File: config.mk
export PLATFORM = asap7
export DESIGN_NAME = switch_debounce_reader_flat
export DESIGN_NICKNAME = d
export VERILOG_FILES = /design/src/rtl/switch_debounce_reader_if.sv /design/src/rtl/switch_debounce_reader.sv /design/src/flat_wrapper.sv
export SDC_FILE = /design/constraint.sdc
export NUM_CORES = 1
export LEC_CHECK = 0
export BUFFER_PORTS_ARGS = -buffer_cell BUFx2_ASAP7_75t_R
export CORE_ASPECT_RATIO = 0.75
export CORE_MARGIN = 1
export CORE_UTILIZATION = 47
export CORNER = WC
export CTS_CLUSTER_SIZE = 40
export DETAILED_ROUTE_END_ITERATION = 10
export PLACE_DENSITY_LB_ADDON = 0.05
export SYNTH_ARGS = -nofsm -noshare
export SYNTH_HDL_FRONTEND = slang
export SYNTH_SLANG_ARGS = --single-unit
File: constraint.sdc
# times in ps, capacitances in fF
create_clock -name iCpuClock -period 318 [get_ports iCpuClock]
set_clock_uncertainty 15 [all_clocks]
set_input_delay 31.8 -clock iCpuClock [delete_from_list [all_inputs] [get_ports iCpuClock]]
set_output_delay 31.8 -clock iCpuClock [all_outputs]
set_load 5 [all_outputs]
File: src/rtl/switch_debounce_reader_if.sv
// switch_debounce_reader_if: CPU read port of the switch window (strobe, word select, registered data, valid pulse).
interface switch_debounce_reader_if #(
    parameter int READ_WIDTH = 16
);
    logic                  iDoSwitchRead;
    logic [1:0]            iSwitchAddress;
    logic [READ_WIDTH-1:0] oSwitchDataRead;
    logic                  oReadValid;

    modport master (
        output iDoSwitchRead, iSwitchAddress,
        input  oSwitchDataRead, oReadValid
    );

    modport slave (
        input  iDoSwitchRead, iSwitchAddress,
        output oSwitchDataRead, oReadValid
    );
endinterface

File: src/rtl/switch_debounce_reader.sv
// switch_debounce_reader: synchronises and debounces board switches, exposing values and sticky change flags to the CPU.
module switch_debounce_reader #(
    parameter int SWITCH_WIDTH    = 24,
    parameter int READ_WIDTH      = 16,
    parameter int DEBOUNCE_CYCLES = 4
) (
    input  logic                    iCpuClock,
    input  logic                    iCpuReset,
    switch_debounce_reader_if.slave cpuBus,
    input  logic [SWITCH_WIDTH-1:0] iFpgaSwitches,
    output logic [SWITCH_WIDTH-1:0] oStableSwitches,
    output logic                    oChangeIrq
);
    localparam int CW = $clog2(DEBOUNCE_CYCLES + 1);
    localparam int HW = SWITCH_WIDTH - READ_WIDTH;
    localparam logic [SWITCH_WIDTH-1:0] LOW_MASK = {{HW{1'b0}}, {READ_WIDTH{1'b1}}};
    localparam logic [CW-1:0] LAST = CW'(DEBOUNCE_CYCLES - 1);

    logic [SWITCH_WIDTH-1:0] sync1, sync2, stable, flags, differ, fire, clearMask;
    logic [CW-1:0]           count [SWITCH_WIDTH];
    logic [READ_WIDTH-1:0]   readWord;

    always_comb begin
        differ = sync2 ^ stable;
        fire = '0;
        for (int i = 0; i < SWITCH_WIDTH; i++) fire[i] = differ[i] && count[i] == LAST;
        readWord = !cpuBus.iSwitchAddress[1]
            ? (cpuBus.iSwitchAddress[0] ? READ_WIDTH'(stable[SWITCH_WIDTH-1:READ_WIDTH]) : stable[READ_WIDTH-1:0])
            : (cpuBus.iSwitchAddress[0] ? READ_WIDTH'(flags[SWITCH_WIDTH-1:READ_WIDTH]) : flags[READ_WIDTH-1:0]);
        // a flag read clears only the half it returned; a same-edge set still wins below
        clearMask = (cpuBus.iDoSwitchRead && cpuBus.iSwitchAddress[1])
            ? (cpuBus.iSwitchAddress[0] ? ~LOW_MASK : LOW_MASK) : '0;
    end

    always_ff @(posedge iCpuClock) begin
        if (iCpuReset) begin
            sync1 <= '0;
            sync2 <= '0;
            stable <= '0;
            flags <= '0;
            cpuBus.oSwitchDataRead <= '0;
            cpuBus.oReadValid <= 1'b0;
            for (int i = 0; i < SWITCH_WIDTH; i++) count[i] <= '0;
        end else begin
            sync1 <= iFpgaSwitches;
            sync2 <= sync1;
            stable <= stable ^ fire;
            flags <= (flags & ~clearMask) | fire;
            cpuBus.oReadValid <= cpuBus.iDoSwitchRead;
            if (cpuBus.iDoSwitchRead) cpuBus.oSwitchDataRead <= readWord;
            for (int i = 0; i < SWITCH_WIDTH; i++) count[i] <= (differ[i] && !fire[i]) ? count[i] + CW'(1) : '0;
        end
    end

    assign oStableSwitches = stable;
    assign oChangeIrq = |flags;
endmodule
File: src/flat_wrapper.sv
// flat-port wrapper written by rule: the top's interface ports become plain ports
module switch_debounce_reader_flat 
#(
    parameter int SWITCH_WIDTH    = 24,
    parameter int READ_WIDTH      = 16,
    parameter int DEBOUNCE_CYCLES = 4
)
  (iCpuClock, iCpuReset, iFpgaSwitches, oStableSwitches, oChangeIrq, cpuBus_iDoSwitchRead, cpuBus_iSwitchAddress, cpuBus_oSwitchDataRead, cpuBus_oReadValid);
  switch_debounce_reader_if #(.READ_WIDTH(READ_WIDTH)) cpuBus_i ();
  input  logic iCpuClock;
  input  logic iCpuReset;
  input  logic [SWITCH_WIDTH-1:0] iFpgaSwitches;
  output logic [SWITCH_WIDTH-1:0] oStableSwitches;
  output logic oChangeIrq;
  input wire logic [$bits(cpuBus_i.iDoSwitchRead)-1:0] cpuBus_iDoSwitchRead;
  input wire logic [$bits(cpuBus_i.iSwitchAddress)-1:0] cpuBus_iSwitchAddress;
  output wire logic [$bits(cpuBus_i.oSwitchDataRead)-1:0] cpuBus_oSwitchDataRead;
  output wire logic [$bits(cpuBus_i.oReadValid)-1:0] cpuBus_oReadValid;
  assign cpuBus_i.iDoSwitchRead = cpuBus_iDoSwitchRead;
  assign cpuBus_i.iSwitchAddress = cpuBus_iSwitchAddress;
  assign cpuBus_oSwitchDataRead = cpuBus_i.oSwitchDataRead;
  assign cpuBus_oReadValid = cpuBus_i.oReadValid;
  switch_debounce_reader #(.SWITCH_WIDTH(SWITCH_WIDTH), .READ_WIDTH(READ_WIDTH), .DEBOUNCE_CYCLES(DEBOUNCE_CYCLES)) u_core (.iCpuClock(iCpuClock), .iCpuReset(iCpuReset), .cpuBus(cpuBus_i), .iFpgaSwitches(iFpgaSwitches), .oStableSwitches(oStableSwitches), .oChangeIrq(oChangeIrq));
endmodule
* After elaboration in Yosys (flattened, before gate mapping) *
Memory sizes are Yosys's and may differ from the RTL's.
Cells that the tools add are included.

word-level totals
  bits in registers = 113
  bits in writable memories = 72
  input bits = 29
  output and inout port bits = 42
  memories kept = 1

cells by class
  add/sub/neg operators = 24
  equal/unequal tests = 24
  muxes and demuxes = 56
  bitwise gates (word level) = 29
  reductions and logical operators = 74

memory list
  name          words  width  rd ports  clocked after Yosys merged registers in  wr ports  line                          text
  u_core.count  24     3      24        0                                        24        switch_debounce_reader.sv:20  logic [CW-1:0] count [SWITCH_WIDTH];

operator list
  operator               count
  $mux W3                48
  $add A3 B1 Y3 const B  24
  $eq A3 B2 Y1 const B   24
  $logic_and A1 B1 Y1    49
  $mux W16               3
  $mux W24               2
  $xor A24 B24 Y24       2
  $and A24 B24 Y24       1
  $logic_not A1 Y1       24
  $not A24 Y24           1
  $or A1 B1 Y1           24
  $or A24 B24 Y24        1
  $reduce_or A24 Y1      1
  $mux W1                3

* Longest topological paths before layout *
  depth after elaboration = 6
  gate-level depth with buffers = 6

* Worst setup path before layout *
OpenSTA, ideal clock, no wires.

  path kind = register to register
  start point = reg u_core.stable[10] (netlist: u_core.oStableSwitches[10])
  end point = reg u_core.cpuBus.oSwitchDataRead[10] (netlist name)
  arrival time = 254.1 ps
  required time = 275.4 ps
  path slack = 21.4 ps
  stages on the path, launching flop included = 5
  period minus slack after synthesis = 296.6 ps
  cells stage by stage = DFFHQNx1 INVx1 OA211x2 OA211x2 BUFx2

between the ends
  longest elaborated chain between the ends = 2

RTL lines
  what                      line                          text
  start: declaration        switch_debounce_reader.sv:19  logic [SWITCH_WIDTH-1:0] sync1, sync2, stable, flags, differ, fire, clearMask;
  start signal: assignment  switch_debounce_reader.sv:47  stable <= stable ^ fire;
  $mux W16 (2 in a row)     switch_debounce_reader.sv:28  ? (cpuBus.iSwitchAddress[0] ? READ_WIDTH'(stable[SWITCH_WIDTH-1:READ_WIDTH]) : stable[READ_WIDTH-1:0])

Every way passes these cells.
A chain may end at the register's enable or synchronous reset.

* Worst setup path in the final report *
  start point = reg u_core.flags[10]
  end point = out oChangeIrq

between the ends
  longest elaborated chain between the ends = 1

RTL lines
  what                      line                          text
  start: declaration        switch_debounce_reader.sv:19
  start signal: assignment  switch_debounce_reader.sv:48  flags <= (flags & ~clearMask) | fire;
  $reduce_or A24 Y1         switch_debounce_reader.sv:56  assign oChangeIrq = |flags;
  end: declaration          flat_wrapper.sv:14            output logic oChangeIrq;

Every way passes these cells.

==> flow_summary.yaml <==
setup_path:
  timing.critical_path.fanout_max: 2
  timing.critical_path.to_type: "output port"
  cp.arrival_ps: 384
  worstRegToRegCells: 5
  critical_path.startpoint_type: "flip-flop"
  setup.worst_path.class: "reg -> out"
  critical_path_required_ps: 271
floorplan:
  floorplan.rows: 48
  die_y_um: 15.1
  start_util_pct: 47.8
  dieWidth_um: 19.5
  dieArea_um2: 295
  core_region_area_um2: 226
  floorplan.io_pins: 71
sta:
  finalCritPeriodShare_pct: 135
  drv_slew: 0
  setup_ws_ps: -113
  holdWs_ps: 7.02
  max_slew.worst_pin.slew_ps: 138
  timing.final.setup_violations: 27
  max_slew_margin_pct: 56.8
  max_freq_mhz: 2320
  fin_hold_viols: 0
  period_minus_ws_final_ps: 431
  grt_setup_unrepaired: "true"
synth:
  syn_area_um2: 108
  postSynthRegisterBits: 185
  post_synth_main_area_contributors: "DFFHQNx1_ASAP7_75t_R (50%), AND2x2_ASAP7_75t_R (7.2%), NOR2x1_ASAP7_75t_R (5.9%), OA211x2_ASAP7_75t_R (4.3%), AO21x1_ASAP7_75t_R (4.0%)"
  yosysUniqueCellTypes: 25
  synthesis.instances: 739
  synth.yosys.seq_area_share_pct: 49.9
  yosysWarnings: 1
  synth_area_leader_cell: "DFFHQNx1_ASAP7_75t_R"
  synthesized_area_divided_by_synthesized_cell_count_um2: 0.146
  area_fraction_of_the_dominant_cell_type_after_synthesis_pct: 49.9
  syn_nets: 768
pwr:
  p_leak_nw: 1930
  ir_drop_v: 0.00386
  power_density_over_the_cells_nw_per_um2: 8020
clock_network:
  cts_tree: "built"
  ctsHtreeMaxLevel: 4
  root_buffer: "BUFx4_ASAP7_75t_R"
  clock-sinks: 185
  clk_path_buf_depth: 2
  clk_latency_ps: 126
  cts-buffers-inserted: 17
  cts.clk_slew.worst_paths_ps: 27
final_layout:
  final_net_count: 1035
  final_cell_area_um2: 137
  area_added_between_synthesis_and_finish_pct: 26.4
  utilization_pct: 60.4
  num_antenna_cells: 0
  drive_above_1_share_pct: 52.9
drt:
  drt-total-wl_mm: 1.95
  post_drt_wl_per_cell_um: 1.75
  drt-vias-per-instance: 6.38
  drt-pass1-iter-count: 4
  postRouteAntennaNets: 0
  detailroute.via_count: 7113
  post-route-drc-count: 0
  initialDrtViolationCount: 136
placed_design:
  place_congestion: 0.538
  detailedPlacementHpwl_mm: 1.38
  placedInstanceArea_um2: 115
  buffers_added_on_ports: 70
outcome:
  run_status: "complete, but fails checks"
  failed_checks: "negative setup slack"
job:
  cap_violations: 0
global_route:
  grt_use_total_pct: 8.39
  grt_overflow: 0
  grt_pass1_vias: 7021
  grt_first_pass_wirelength_mm: 3.20
  maximum_number_of_pins_on_one_net_before_global_route_repair: 25
worst_hold_path:
  cells_on_worst_hold_path: 5
  min-delay-path-class: "in -> reg"
## cells in the final DEF (no fill, tap or decap), drive strengths merged
master   synthesis  routed
INV             68      75
CKINVDC          0       2
AND5             3       3
AND2            90      90
OAI21           24      24
AOI221           8       8
BUF             58     329
XOR2            24      24
NOR2            73      73
OR5             24      24
XNOR2           24      24
AO21            50      50
DFFHQN         185     185
OR4             24      24
NAND3            1       1
NAND2           16      16
AND4             3       3
AOI21           24      24
OA211           40      40
## final timing paths
check                                        start                                    to  slack [ps]
max                    u_core.flags[10]$_SDFF_PP0_                            oChangeIrq        -113
min                                      iCpuReset  u_core.oStableSwitches[0]$_SDFF_PP0_           7
max reg2reg  u_core.oStableSwitches[17]$_SDFF_PP0_           u_core.flags[17]$_SDFF_PP0_          -8
min reg2reg            u_core.sync1[11]$_SDFF_PP0_           u_core.sync2[11]$_SDFF_PP0_          50
## synth_stat cells (all sizes together)
| library cell | n |
|---|---|
| DFFHQN | 185 |
| AND2 | 90 |
| NOR2 | 73 |
| INV | 68 |
| BUF | 58 |
| AO21 | 50 |
| OA211 | 40 |
| AOI21 | 24 |
| OAI21 | 24 |
| OR4 | 24 |
| OR5 | 24 |
| XNOR2 | 24 |
| XOR2 | 24 |
| NAND2 | 16 |
| AOI221 | 8 |
| AND4 | 3 |
| AND5 | 3 |
| NAND3 | 1 |
## routing by layer
metal / part of all wire, % / wire [um] / track usage [%] / vias to the layer above
M7: 0 / 0 / 0 / -
M6: 0 / 0 / 0 / 0
M5: 2.3 / 44 / 2.01 / 0
M4: 5.9 / 115 / 2.42 / 56
M3: 50 / 964 / 17.2 / 261
M2: 42 / 822 / 19.1 / 3822
M1: - / - / - / 2974
## logic make-up after synthesis
family | Yosys count | share of synthesized area [%]
compound gates | 146 | 15.1
buf+inv | 126 | 7.74
simple gates | 234 | 20.2
flops | 185 | 49.9
xor+xnor | 48 | 7.12
## registers in the layout (all words and copies together), names as in the netlist
name	count
u_core.cpuBus.oSwitchDataRead	16
u_core.sync1	24
u_core.oStableSwitches	24
u_core.cpuBus.oReadValid	1
u_core.sync2	24
u_core.count	72
u_core.flags	24
## what timing repair did
action / CTS / global route
hold buffers: 106 / 0
gates resized for setup: 118 / 6
setup endpoints to repair: 41 / 56
pin swaps: 8 / 23
cloned: 0 / 0
hold endpoints to repair: 68 / 0
setup buffers: 54 / 23
## through the flow
step                      total power, mW  instances  setup TNS [ps]  setup slack (ps)
after floorplan                     0.639        739               0              21.4
after global placement              0.651        902               0              13.6
after detailed placement            0.652        902               0              12.8
after CTS                            1.10       1093            -459              -120
after global routing                 1.12       1115            -909              -133
final                                1.10       1115            -365              -113
## cell type report
cell class / count / area (um2)
Inverter: 68 / 3.32
Clock inverter: 9 / 1.28
Fill cell: 1094 / 89.4
Sequential cell: 185 / 53.9
Clock buffer: 23 / 4.42
Tap cell: 96 / 2.80
Timing Repair Buffer: 306 / 25.1
Multi-Input combinational cell: 428 / 45.8
## report_power, final
group | internal (mW) | switching [mW]
sequential | 0.554 | 0.00887
combinational | 0.0502 | 0.0413
clock | 0.237 | 0.203
## worst max-delay path, stage by stage, from the launching register on
cell and delay [ps]:
DFFHQNx1_ASAP7_75t_R 82, AND4x1_ASAP7_75t_R 48, AND5x1_ASAP7_75t_R 66, NAND3x1_ASAP7_75t_R 22
BUFx3_ASAP7_75t_R 40
Note: power is estimated with default switching activity, not from simulation.
